File: config.mk
export PLATFORM = ihp-sg13g2
export DESIGN_NAME = dmem_arbiter
export DESIGN_NICKNAME = d
export VERILOG_FILES = /design/src/rtl/dmem_arbiter.sv
export SDC_FILE = /design/constraint.sdc
export NUM_CORES = 1
export LEC_CHECK = 0
export BUFFER_PORTS_ARGS = -buffer_cell sg13g2_buf_2
export CAP_MARGIN = 10
export CORE_MARGIN = 17
export CORE_UTILIZATION = 30
export DETAILED_ROUTE_END_ITERATION = 6
export PLACE_DENSITY = 0.8
export SLEW_MARGIN = 30
export SYNTH_ARGS = -nofsm -noshare
export SYNTH_HDL_FRONTEND = slang
export SYNTH_SLANG_ARGS = --single-unit
File: constraint.sdc
create_clock -name clk -period 1.1 [get_ports clk]
set_input_delay 0.165 -clock clk [delete_from_list [all_inputs] [get_ports clk]]
set_output_delay 0.165 -clock clk [all_outputs]
set_load 0.1 [all_outputs]
File: src/rtl/dmem_arbiter.sv
// Round-robin arbiter and access sequencer sharing one single-port data memory
// between the core load/store path (0) and the DMA/debug port (1).
module dmem_arbiter #(
  parameter int ADDR_W = 32,
  parameter int DATA_W = 32,
  parameter int RD_LAT = 1
) (
  input  logic                clk,
  input  logic                rst,
  input  logic                req0,
  input  logic                req1,
  input  logic                we0,
  input  logic                we1,
  input  logic [ADDR_W-1:0]   addr0,
  input  logic [ADDR_W-1:0]   addr1,
  input  logic [DATA_W-1:0]   wdata0,
  input  logic [DATA_W-1:0]   wdata1,
  input  logic [DATA_W/8-1:0] mask0,
  input  logic [DATA_W/8-1:0] mask1,
  output logic                gnt0,
  output logic                gnt1,
  output logic                rvalid0,
  output logic                rvalid1,
  output logic [DATA_W-1:0]   rdata0,
  output logic [DATA_W-1:0]   rdata1,
  output logic                mem_cs,
  output logic                mem_wr,
  output logic [ADDR_W-1:0]   mem_addr,
  output logic [DATA_W-1:0]   mem_wdata,
  output logic [DATA_W/8-1:0] mem_mask,
  input  logic [DATA_W-1:0]   mem_rdata
);

  localparam logic [1:0] LAT_INIT = 2'(RD_LAT - 1);

  typedef enum logic {IDLE, RD_WAIT} state_t;

  state_t     state, state_nxt;
  logic [1:0] lat_cnt, lat_cnt_nxt;
  logic       owner, owner_nxt;
  logic       last, last_nxt;
  logic       final_cyc, can_grant, grant, win, win_we;

  // NOTE: every signal gets a default at the top of the block so no path leaves
  // one unassigned; otherwise synthesis infers a latch to hold the old value.
  always_comb begin
    state_nxt   = state;
    lat_cnt_nxt = lat_cnt;
    owner_nxt   = owner;
    last_nxt    = last;
    gnt0        = 1'b0;
    gnt1        = 1'b0;
    rvalid0     = 1'b0;
    rvalid1     = 1'b0;
    rdata0      = '0;
    rdata1      = '0;
    mem_cs      = 1'b1;
    mem_wr      = 1'b1;
    mem_addr    = '0;
    mem_wdata   = '0;
    mem_mask    = '0;

    final_cyc = (state == RD_WAIT) && (lat_cnt == 2'd0);
    can_grant = (state == IDLE) || final_cyc;
    // On conflict the requester that did not win last time gets the memory.
    win       = (req0 && req1) ? ~last : req1;
    win_we    = win ? we1 : we0;
    // Grants are combinational, so they must be masked while reset is held.
    grant     = !rst && can_grant && (req0 || req1);

    if (final_cyc) begin
      rvalid0 = (owner == 1'b0);
      rvalid1 = (owner == 1'b1);
      rdata0  = (owner == 1'b0) ? mem_rdata : '0;
      rdata1  = (owner == 1'b1) ? mem_rdata : '0;
      state_nxt = IDLE;
    end else if (state == RD_WAIT) begin
      lat_cnt_nxt = lat_cnt - 2'd1;
    end

    if (grant) begin
      gnt0      = (win == 1'b0);
      gnt1      = (win == 1'b1);
      mem_cs    = 1'b0;
      mem_wr    = ~win_we;
      mem_addr  = win ? addr1 : addr0;
      mem_wdata = win_we ? (win ? wdata1 : wdata0) : '0;
      mem_mask  = win_we ? (win ? mask1 : mask0) : '0;
      last_nxt  = win;
      if (!win_we) begin
        state_nxt   = RD_WAIT;
        lat_cnt_nxt = LAT_INIT;
        owner_nxt   = win;
      end
    end
  end

  // NOTE: state registers use non-blocking assignments so every flop samples
  // the pre-edge values, independent of statement order.
  always_ff @(posedge clk or posedge rst) begin
    if (rst) begin
      state   <= IDLE;
      lat_cnt <= 2'd0;
      owner   <= 1'b0;
      last    <= 1'b1;
    end else begin
      state   <= state_nxt;
      lat_cnt <= lat_cnt_nxt;
      owner   <= owner_nxt;
      last    <= last_nxt;
    end
  end

endmodule
==> results of run 1 <==
kinds of logic after synthesis:
| logic type | Yosys count |
|---|---|
| compound gates | 8 |
| buf+inv | 34 |
| flops | 5 |
| mux | 35 |
| simple gates | 215 |
stage by stage:
stage          instance area (µm²)  setup TNS, ps  std cells
2_1_floorplan                 3550         -14970        297
3_3_place_gp                 11900          -7090        646
cells in the mapped netlist, drive strengths merged:
master	number
and2	102
and3	2
dfrbpq	5
mux2	35
a21oi	1
nand3	68
nor2	2
a21o	2
nand2	34
or2	1
inv	6
nand2b	4
buf	28
nor3	2
a22oi	2
o21ai	3
==> results.md, run 1 <==
- Status: stopped before the end
- Stopped at: detailed placement (3_5_place_dp)
- First Err: [ERROR DPL-0038] Utilization greater than 100%, impossible to legalize
- Area of the mapped netlist: 0.00318 mm²
- Yosys cell types: 19
- Number of register bits inferred by synthesis: 5
- Yosys warns: 1
- GPL Wtd Cong: 0.633
- Mux cell area share after synthesis: 0.200
- Synth area leaders: and2_1 (29%), mux2_1 (20%), nand3_1 (19%)
- Simple logic cell fraction of the synthesized area: 0.595
- Port bufs: 311
- Net Count, Synth: 471
- Rows: 26
- Xor and xnor fraction of the mapped netlist area: 0
- Die W: 137 µm
- Post-synthesis instance total: 297
- Top cell type's share of synthesized area: 0.291
- Sequential share of the synthesized area: 0.0771
- # IOs: 312
- Post-synthesis area per instance: 10.7 µm²
- Largest family of logic cells by synthesized area: simple AND/OR/NAND/NOR gates
- Initial core utilization: 0.316
- Die Ht: 137 µm
- Synth area leader: and2_1
- Complex-gate fraction of the synthesized area: 0.0279
==> run 2: changes to the inputs <==
--- a/config.mk
+++ b/config.mk
@@ -8,9 +8,9 @@
 export BUFFER_PORTS_ARGS = -buffer_cell sg13g2_buf_2
 export CAP_MARGIN = 10
 export CORE_MARGIN = 17
-export CORE_UTILIZATION = 30
+export CORE_UTILIZATION = 24
 export DETAILED_ROUTE_END_ITERATION = 6
-export PLACE_DENSITY = 0.8
+export PLACE_DENSITY_LB_ADDON = 0.15
 export SLEW_MARGIN = 30
 export SYNTH_ARGS = -nofsm -noshare
 export SYNTH_HDL_FRONTEND = slang
==> constraint.sdc (replaced) <==
create_clock -name clk -period 1.4 [get_ports clk]
set_input_delay 0.21 -clock clk [delete_from_list [all_inputs] [get_ports clk]]
set_output_delay 0.21 -clock clk [all_outputs]
set_load 0.1 [all_outputs]
==> run 2 against run 1 <==
  * The flow now finishes, with violations (setup timing)
  * Synthesized cell count stayed put
  * Synthesized area stayed put
==> results.md, run 2 <==
- Area grow syn2layout: 266%
- Largest net degree at the start of global routing: 9
- WL Metal4: 964 µm
- CTS H-Tree Depth: 1
- Multi-input gate area: 0.00290 mm²
- Sequential share of the synthesized area: 0.0771 (unchanged)
- CP Capture Type: primary output
- Largest Register: lat_cnt
- Area of the mapped netlist: 0.00318 mm² (unchanged)
- Net Count, Synth: 471 (unchanged)
- Top FF cell, synth: dfrbpq_1
- Synth area leaders: and2_1 (29%), mux2_1 (20%), nand3_1 (19%)
- Worst reg-to-reg setup slack: 220 ps
- Layout filler cell count: 297
- Worst Clk Skew: 1.85 ps
- Most numerous cell in the Yosys netlist: and2_1
- Placed cells: 634
- Die W: 149 µm (+8.9%)
- Post-synthesis area per instance: 10.7 µm² (unchanged)
- # IOs: 312 (unchanged)
- Number of register bits inferred by synthesis: 5 (unchanged)
- Die Ht: 149 µm (+8.9%)
- Top cells by count, synth: and2_1 (102), nand3_1 (68), mux2_1 (35)
- Crit start category: register
- Post-synthesis instance total: 297 (unchanged)
- Number of nets with antenna violations after routing: 0
- Diodes inserted: 0
- Final hold violation count: 0
- Tightest Pin Transition: 232 ps
- Die ar.: 0.0222 mm²
- R2r startpoint: lat_cnt[0]$_DFF_PP0_
- Clk Latency, worst-skew pair: 160 ps
- # Max-Cap Violations: 0
- Min-delay worst type: input port to register
- Crit path max fanout: 8
- Top cell type's share of synthesized area: 0.291 (unchanged)
- WL final: 24700 µm
- Number of global-route vias before repair: 3484
- Vias per cell: 5.62
- GPL Wtd Cong: 0.621 (-1.8%)
- Worst Path Arrival: 1360 ps
- Synth area leader: and2_1
- Path depth of the worst reg2reg path: 6
- Finished Layout Cells: 650
- Min Tclk post-route: 1570 ps
- Status: complete, but fails checks
- Initial core utilization: 0.253 (-0.0636)
- Final cycle utilization of the critical path: 1.12
- Yosys cell types: 19 (unchanged)
- CTS tree: done
- CTS hold repair buffers: 0
- Initial antenna violation count: 0
- Pre-antenna DRT Iters: 4
- Final Max Slew Viols: 0
- RSZ-0062 raised after global routing: yes
- CTS buffer count: 3
- TAP cells: 0
- Final setup viols: 88
- Clock Path Buffers: 2
- Remaining Overflow, GRT: 0
- Commonest cells after routing, fill and taps aside: buf_2 (191), buf_16 (121), and2_2 (73)
- Layout Nets: 825
- Maximum clock rate: 0.636 GHz
- DR WL/cell: 38.1 µm
- Crit Path Category: register to primary output
- Max-fanout violation count: 0
- GRT Resource Usage Total: 0.128
- Final TNS setup: -10240 ps
- Hold EP: owner$_DFFE_PP0P_
- Clock slew at reported path FFs: 30 ps
- P_leak: 319 nW
- Commonest non-fill, non-tap cell in the layout: buf_2
- Peak supply drop: 4.00 mV
- Critical Path RT: 1190 ps
- Max reg flops: 2
- Max Used Layer: Metal4
- Yosys warns: 1 (unchanged)
- Rel. slew slack: 0.907
- Global-route wire length before repair: 30700 µm
- Metal3 WL: 9160 µm
- Post-DP HPWL: 19300 µm
- Hold path depth: 3
- Iteration-0 DRC Markers: 215
- Rows: 29 (+12%)
- Clock Sinks: 5
- # DRC: 0
- DRT Metal2 WL: 14600 µm
- Min-delay src: we1
- Port bufs: 311 (unchanged)
- Power per cell area: 214 mW/mm²
- Share of cells above drive strength 1: 0.738
- Vias: 3652
- Critical R2R Capture: lat_cnt[1]$_DFF_PP0_
- Clock root cell: buf_4
- Storage cell area: 249 µm²
- Core ar.: 0.0126 mm²
- Violated checks: setup timing
- Final worst slack: -173 ps
==> run 2: cell counts after synthesis <==
No cell type changed its count.
==> run 2: how the worst max path moves through the flow <==
stage	depth (start not counted)	startpoint	endpoint	slack, ps
global route	8	lat_cnt[0]$_DFF_PP0_	mem_wdata[14]	-270
CTS	8	lat_cnt[1]$_DFF_PP0_	mem_mask[2]	-110
floorplan	5	lat_cnt[1]$_DFF_PP0_	mem_wdata[30]	-60
global placement	7	lat_cnt[1]$_DFF_PP0_	mem_wdata[30]	30
detailed placement	8	lat_cnt[1]$_DFF_PP0_	mem_wdata[14]	-150
finish	8	lat_cnt[0]$_DFF_PP0_	mem_addr[9]	-170
==> run 2: final cells by class <==
type / count / share of cell area
clock inverter: 1 / 0.000468
timing repair buffer: 377 / 0.720
sequential: 5 / 0.0214
clock buffer: 3 / 0.00375
multi-input combinational: 258 / 0.249
inverter: 6 / 0.00515
==> run 2: power by group <==
part | internal [mW] | switching [mW] | total [mW]
clock network | 0.0802 | 0.0439 | 0.124
registers | 0.203 | 0.00506 | 0.208
logic | 1.06 | 1.09 | 2.16
==> run 2: worst max-delay path, cell delays in order (launching register included) <==
cell and delay (ps):
dfrbpq_2 200, o21ai_1 160, and3_2 240, buf_2 120, buf_4 120, buf_8 90, nand3_1 100, nand2_2 70
buf_16 100
==> run 2: stage by stage <==
step	power (mW)	setup WS, ps	area [µm²]	utilization	hold WS, ps
3_5_place_dp	2.23	-152	10800	0.861	302
3_3_place_gp	2.19	29.7	10800	0.859	292
5_1_grt	2.55	-267	11600	0.924	274
6_report	2.49	-173	11600	0.924	275
2_1_floorplan	1.18	-58.2	3430	-	284
4_1_cts	2.40	-111	11200	0.889	260
==> run 2: cell families (layout without fill, tap and decap cells) <==
group | Yosys count | count (layout) | share of synthesized area
buf+inv | 34 | 387 | 0.0999
simple gates | 215 | 215 | 0.595
flops | 5 | 5 | 0.0771
compound gates | 8 | 8 | 0.0279
mux | 35 | 35 | 0.200
==> run 2: routing by layer <==
layer | vias up | global-route usage
Metal4 | 0 | 0.00495
Metal5 | - | 0
Metal2 | 1820 | 0.359
Metal1 | 1693 | -
Metal3 | 139 | 0.171
==> run 2: what timing repair did <==
action | 4_1_cts | 5_1_grt
setup endpoints to repair | 126 | 129
setup buffers | 7 | 7
hold endpoints to repair | 0 | 0
pin swaps | 18 | 18
gates resized for setup | 49 | 67
No activity file was read; power rests on OpenSTA's default activity.
==> run 3: changes to the inputs <==
--- a/config.mk
+++ b/config.mk
@@ -10,7 +10,8 @@
 export CORE_MARGIN = 17
 export CORE_UTILIZATION = 24
 export DETAILED_ROUTE_END_ITERATION = 6
-export PLACE_DENSITY_LB_ADDON = 0.15
+export HOLD_SLACK_MARGIN = 0.05
+export PLACE_DENSITY_LB_ADDON = 0.3
 export SLEW_MARGIN = 30
 export SYNTH_ARGS = -nofsm -noshare
 export SYNTH_HDL_FRONTEND = slang
==> run 3 against run 2 <==
  * Sequential share of layout area grew 0.11 points
  * First-iteration DRC count up 9.8%
  * Clock power down 3%
  * Combinational power decreased by 4%
  * The run still ends with setup timing unresolved
  * Final area down 4.7%
  * Wire length shrank 8.9%
  * Critical path depth decreased by 1
  * Hold slack hardly changed
  * Register-to-register slack improved by 40 ps
  * Highest routed layer is now Metal5
  * Sequential power barely moved
  * Fmax grew 7.5%
  * Largest cell class unchanged
  * Worst setup slack better by 110 ps
==> results.md, run 3 (same netlist as run 2, synthesis figures left out) <==
- Post-DP HPWL: 18700 µm (-3.0%)
- Finished Cell Area: 0.0111 mm² (-4.7%)
- Diodes inserted: 0 (unchanged)
- P_leak: 329 nW (+3.1%)
- Remaining Overflow, GRT: 0 (unchanged)
- Layout filler cell count: 350 (+18%)
- Final setup viols: 38 (-57%)
- Finished Layout Cells: 653 (+0.46%)
- Port bufs: 311 (unchanged)
- Vias: 3562 (-2.5%)
- RSZ-0062 raised after global routing: yes
- Final worst slack: -63.8 ps (+109 ps)
- CTS H-Tree Depth: 1 (unchanged)
- Initial core utilization: 0.253 (unchanged)
- TAP cells: 0 (unchanged)
- Violated checks: setup timing
- Crit path from: last$_DFFE_PP1P_
- Die W: 149 µm (unchanged)
- Worst Path Arrival: 1250 ps (-110 ps)
- Final cycle utilization of the critical path: 1.05 (-0.0781)
- Die ar.: 0.0222 mm² (unchanged)
- Rel. slew slack: 0.911 (+0.00404)
- CP Capture Type: primary output
- Clock Sinks: 5 (unchanged)
- Vias per cell: 5.45 (-2.9%)
- # IOs: 312 (unchanged)
- Critical Path RT: 1190 ps (about the same)
- Clock slew at reported path FFs: 30 ps (about the same)
- Path depth of the worst reg2reg path: 6 (unchanged)
- Tightest Pin Transition: 222 ps (-10.1 ps)
- Final Max Slew Viols: 0 (unchanged)
- GRT Resource Usage Total: 0.119 (-0.00879)
- Number of global-route vias before repair: 3363 (-3.5%)
- Iteration-0 DRC Markers: 236 (+9.8%)
- Power per cell area: 218 mW/mm² (+1.7%)
- Min-delay worst type: input port to register
- Clock root cell: buf_4
- Largest Register: lat_cnt
- Worst reg-to-reg setup slack: 260 ps (+40 ps)
- Critical R2R Capture: lat_cnt[1]$_DFF_PP0_
- Clock Path Buffers: 2 (unchanged)
- Commonest non-fill, non-tap cell in the layout: buf_2
- Clk Latency, worst-skew pair: 160 ps (about the same)
- Maximum clock rate: 0.683 GHz (+7.5%)
- Number of nets with antenna violations after routing: 0 (unchanged)
- Share of cells above drive strength 1: 0.703 (-0.0356)
- Die Ht: 149 µm (unchanged)
- CTS buffer count: 3 (unchanged)
- Peak supply drop: 1.99 mV (-50%)
- Status: complete, but fails checks
- Area grow syn2layout: 248%
- Final TNS setup: -1390 ps (+8850 ps)
- Min Tclk post-route: 1460 ps (-109 ps)
- Final hold violation count: 0 (unchanged)
- GPL Wtd Cong: 0.631 (+1.5%)
- Crit path max fanout: 8 (unchanged)
- CP Capture Point: mem_wdata[3]
- Final core utilization: 0.880 (-0.0439)
- Worst Clk Skew: 1.05 ps (-0.799 ps)
- WL final: 22500 µm (-8.9%)
- Rows: 29 (unchanged)
- Largest net degree at the start of global routing: 9 (unchanged)
- Initial antenna violation count: 0 (unchanged)
- CTS tree: done
- Crit Path Category: register to primary output
- DR WL/cell: 34.5 µm (-9.3%)
- Crit start category: register
- Pre-antenna DRT Iters: 4 (unchanged)
- Total power: 2.41 mW (-3.2%)
- Commonest cells after routing, fill and taps aside: buf_2 (196), buf_16 (108), nand3_1 (68)
- Max-fanout violation count: 0 (unchanged)
- Final hold slack: 274 ps (-0.367 ps)
- Core ar.: 0.0126 mm² (unchanged)
- Max reg flops: 2 (unchanged)
- Dpl cell area: 0.0104 mm² (-4.4%)
- Layout Nets: 828 (+0.36%)
- # Max-Cap Violations: 0 (unchanged)
- Global-route wire length before repair: 28900 µm (-5.6%)
- Dpl ws: 8.75 ps (+161 ps)
- R2r startpoint: lat_cnt[0]$_DFF_PP0_
- # DRC: 0 (unchanged)
- Placed cells: 634 (unchanged)
[run 3: worst min-delay path by stage]
stage	startpoint	to	slack (ps)	cells past startpoint
2_1_floorplan	lat_cnt[1]$_DFF_PP0_	lat_cnt[1]$_DFF_PP0_	280	1
3_3_place_gp	lat_cnt[1]$_DFF_PP0_	lat_cnt[1]$_DFF_PP0_	290	1
3_5_place_dp	last$_DFFE_PP1P_	last$_DFFE_PP1P_	300	1
4_1_cts	rst	lat_cnt[1]$_DFF_PP0_	270	2
5_1_grt	rst	lat_cnt[1]$_DFF_PP0_	270	2
6_report	we1	owner$_DFFE_PP0P_	270	3
[run 3: area by class of cell]
type                       count  area (µm²)  area share
inverter                       6        49.0     0.00442
timing repair buffer         380        7870       0.711
clock buffer                   3        43.5     0.00393
multi-input combinational    258        2860       0.258
sequential                     5         249      0.0225
clock inverter                 1        5.44    0.000492
[run 3: critical path: stages (launching register included)]
cell      delay, ps
dfrbpq_1        190
nand2b_2        110
and2_2          150
buf_8           100
buf_4           130
mux2_1          190
and2_2          130
buf_16          100
[run 3: routing by layer]
metal,routed length (µm),global-route usage,vias up
Metal5,11,0,-
Metal4,1040,0.00310,2
Metal3,8390,0.162,153
Metal2,13100,0.333,1706
Metal1,-,-,1701
[run 3: timing repair]
action	CTS	global route
endpoints found under the setup margin	98	129
hold buffers	0	0
setup buffers	6	10
gates resized for setup	37	54
pin swaps	9	41
gates cloned	0	0
[run 3: power breakdown]
| part | total (mW) | internal [mW] | switching (mW) |
|---|---|---|---|
| registers | 0.207 | 0.203 | 0.00382 |
| logic | 2.08 | 1.02 | 1.07 |
| clock network | 0.120 | 0.0801 | 0.0396 |
| total | 2.41 | 1.30 | 1.11 |
==> run 4: changes to the inputs <==
--- a/config.mk
+++ b/config.mk
@@ -7,7 +7,6 @@
 export LEC_CHECK = 0
 export BUFFER_PORTS_ARGS = -buffer_cell sg13g2_buf_2
 export CAP_MARGIN = 10
-export CORE_MARGIN = 17
 export CORE_UTILIZATION = 24
 export DETAILED_ROUTE_END_ITERATION = 6
 export HOLD_SLACK_MARGIN = 0.05
==> run 4 against run 3 <==
  * The run still ends with setup timing unresolved
  * Sequential share of layout area is 0.21 points lower
  * Non-clock buffer count is 20 higher
  * Core utilization is 6.0 points higher
  * Critical path depth is 3 higher
  * Clock skew is 4.1 ps higher
  * Fmax is 7.8% lower
  * Register-to-register slack worse by 330 ps
  * Global-route usage is 1.3 points higher
  * Sequential power hardly changed
  * Critical endpoint is now mem_addr[3]
  * Largest power group unchanged
==> results.md, run 4 (same netlist as run 2, synthesis figures left out) <==
- Status: complete, but fails checks
- Violated checks: setup timing
- Number of global-route vias before repair: 3688 (+9.7%)
- Commonest cells after routing, fill and taps aside: buf_2 (193), buf_16 (132), nand3_1 (68)
- Max-fanout violation count: 0 (unchanged)
- Largest Register: lat_cnt
- Final hold slack: 287 ps (+12.6 ps)
- Final core utilization: 0.940 (+0.0598)
- Layout Nets: 848 (+2.4%)
- Final worst slack: -188 ps (-124 ps)
- Pre-antenna DRT Iters: 7 (+3)
- CP Capture Type: primary output
- Remaining Overflow, GRT: 0 (unchanged)
- # Max-Cap Violations: 0 (unchanged)
- Worst path top cell family by delay: buffers and inverters
- Finished Layout Cells: 673 (+3.1%)
- Clock Sinks: 5 (unchanged)
- Maximum clock rate: 0.630 GHz (-7.8%)
- Clk Latency, worst-skew pair: 160 ps (about the same)
- Vias: 4041 (+13%)
- Critical Path RT: 1190 ps (about the same)
- Initial core utilization: 0.244 (-0.00843)
- Diodes inserted: 0 (unchanged)
- Tightest Pin Transition: 232 ps (+10.1 ps)
- Dpl ws: -28.3 ps (-37.1 ps)
- Max reg flops: 2 (unchanged)
- P_leak: 333 nW (+1.4%)
- Port bufs: 311 (unchanged)
- DR WL/cell: 41.8 µm (+21%)
- Clock root cell: buf_4
- Area grow syn2layout: 285%
- Crit Path Category: register to primary output
- TAP cells: 0 (unchanged)
- Post-DP HPWL: 19500 µm (+4.4%)
- Commonest non-fill, non-tap cell in the layout: buf_2
- Total power: 2.57 mW (+6.4%)
- GRT Resource Usage Total: 0.132 (+0.0129)
- CTS H-Tree Depth: 1 (unchanged)
- Peak supply drop: 3.07 mV (+55%)
- Final setup viols: 71 (+87%)
- Crit path max fanout: 6 (-2)
- Global-route wire length before repair: 32100 µm (+11%)
- DRT Metal2 WL: 15700 µm (+20%)
- CP max stage cell: dfrbpq_2
- Final hold violation count: 0 (unchanged)
- Clock Path Buffers: 2 (unchanged)
- Final cycle utilization of the critical path: 1.13 (+0.0885)
- CTS tree: done
- Power per cell area: 210 mW/mm² (-3.6%)
- Layout filler cell count: 239 (-32%)
- Worst Path Arrival: 1380 ps (+130 ps)
- GPL Wtd Cong: 0.649 (+2.9%)
- Share of cells above drive strength 1: 0.722 (+0.0192)
- Initial antenna violation count: 0 (unchanged)
- Cell Chain, Critical Path: o21ai_1, buf_1, and3_2, buf_8, buf_16, buf_1, buf_8, nand3_1, nand2_2, buf_16
- Buffers and inverters on the worst path: 6 (+3)
- Vias per cell: 6.00 (+10%)
- RSZ-0062 raised after global routing: yes
- Iteration-0 DRC Markers: 328 (+39%)
- Metal3 WL: 10400 µm (+23%)
- Min-delay worst type: input port to register
- Number of nets with antenna violations after routing: 0 (unchanged)
- Final TNS setup: -9540 ps (-8150 ps)
- # DRC: 0 (unchanged)
- Core ar.: 0.0130 mm² (+3.4%)
- Crit start category: register
- WL Metal4: 2070 µm (+99%)
- Die Ht: 150 µm (+0.67%)
- Die W: 150 µm (+0.67%)
- CTS buffer count: 3 (unchanged)
- WL final: 28100 µm (+25%)
- Rows: 30 (+3.4%)
- Placed cells: 638 (+0.63%)
- Finished Cell Area: 0.0122 mm² (+10%)
- Dpl cell area: 0.0111 mm² (+6.9%)
- Largest net degree at the start of global routing: 9 (unchanged)
- Final Max Slew Viols: 0 (unchanged)
- Worst Clk Skew: 5.11 ps (+4.06 ps)
- Min Tclk post-route: 1590 ps (+124 ps)
- CP peak stage delay: 190 ps (about the same)
- # IOs: 312 (unchanged)
- Clock slew at reported path FFs: 40 ps (about the same)
- Rel. slew slack: 0.907 (-0.00401)
- Die ar.: 0.0225 mm² (+1.3%)
==> run 4: cell count changes in the layout (fill, tap and decap cells not counted), sizes merged <==
cell,previous run,this run
buf,383,403
==> run 4: final cells by class <==
class / instances / area, µm² / area share
timing repair buffer: 400 / 9000 / 0.736
multi-input combinational: 258 / 2880 / 0.235
sequential: 5 / 249 / 0.0203
inverter: 6 / 52.6 / 0.00430
clock buffer: 3 / 43.5 / 0.00356
clock inverter: 1 / 5.44 / 0.000445
==> run 4: path summary, 6_finish.rpt <==
| check | from | to | slack, ps | cells past startpoint |
|---|---|---|---|---|
| min in group asynchronous | rst | lat_cnt[1]$_DFF_PP0_ | 470 | 3 |
| max in group asynchronous | rst | lat_cnt[0]$_DFF_PP0_ | 900 | 3 |
| worst min-delay path | we1 | owner$_DFFE_PP0P_ | 290 | 3 |
| worst min register to register | last$_DFFE_PP1P_ | last$_DFFE_PP1P_ | 330 | 1 |
| worst max register to register | lat_cnt[0]$_DFF_PP0_ | state$_DFF_PP0_ | -70 | 15 |
| worst max-delay path | lat_cnt[0]$_DFF_PP0_ | mem_addr[3] | -190 | 10 |
==> run 4: what timing repair did <==
item                                    in CTS  in global routing
gates resized for setup                     53                 71
setup buffers                               22                 13
hold endpoints to repair                     0                  0
endpoints found under the setup margin      95                130
hold buffers                                 0                  0
pin swaps                                   55                 36
==> run 4: where the power goes <==
group | switching [mW] | internal (mW)
clock | 0.0443 | 0.0802
combinational | 1.13 | 1.10
sequential | 0.00464 | 0.203
==> run 4: worst min-delay path: cells and delay by family <==
| kind | cells | cell delay (ps) |
|---|---|---|
| buffers and inverters | 1 | 60 |
| AO/OA/AOI/OAI | 1 | 60 |
| AND/OR/NAND/NOR | 1 | 80 |
==> run 4: per-layer routing <==
layer   global-route usage  part of all wire
Metal4              0.0119             0.074
Metal5                   0           0.00043
Metal3               0.179              0.37
Metal2               0.361              0.56
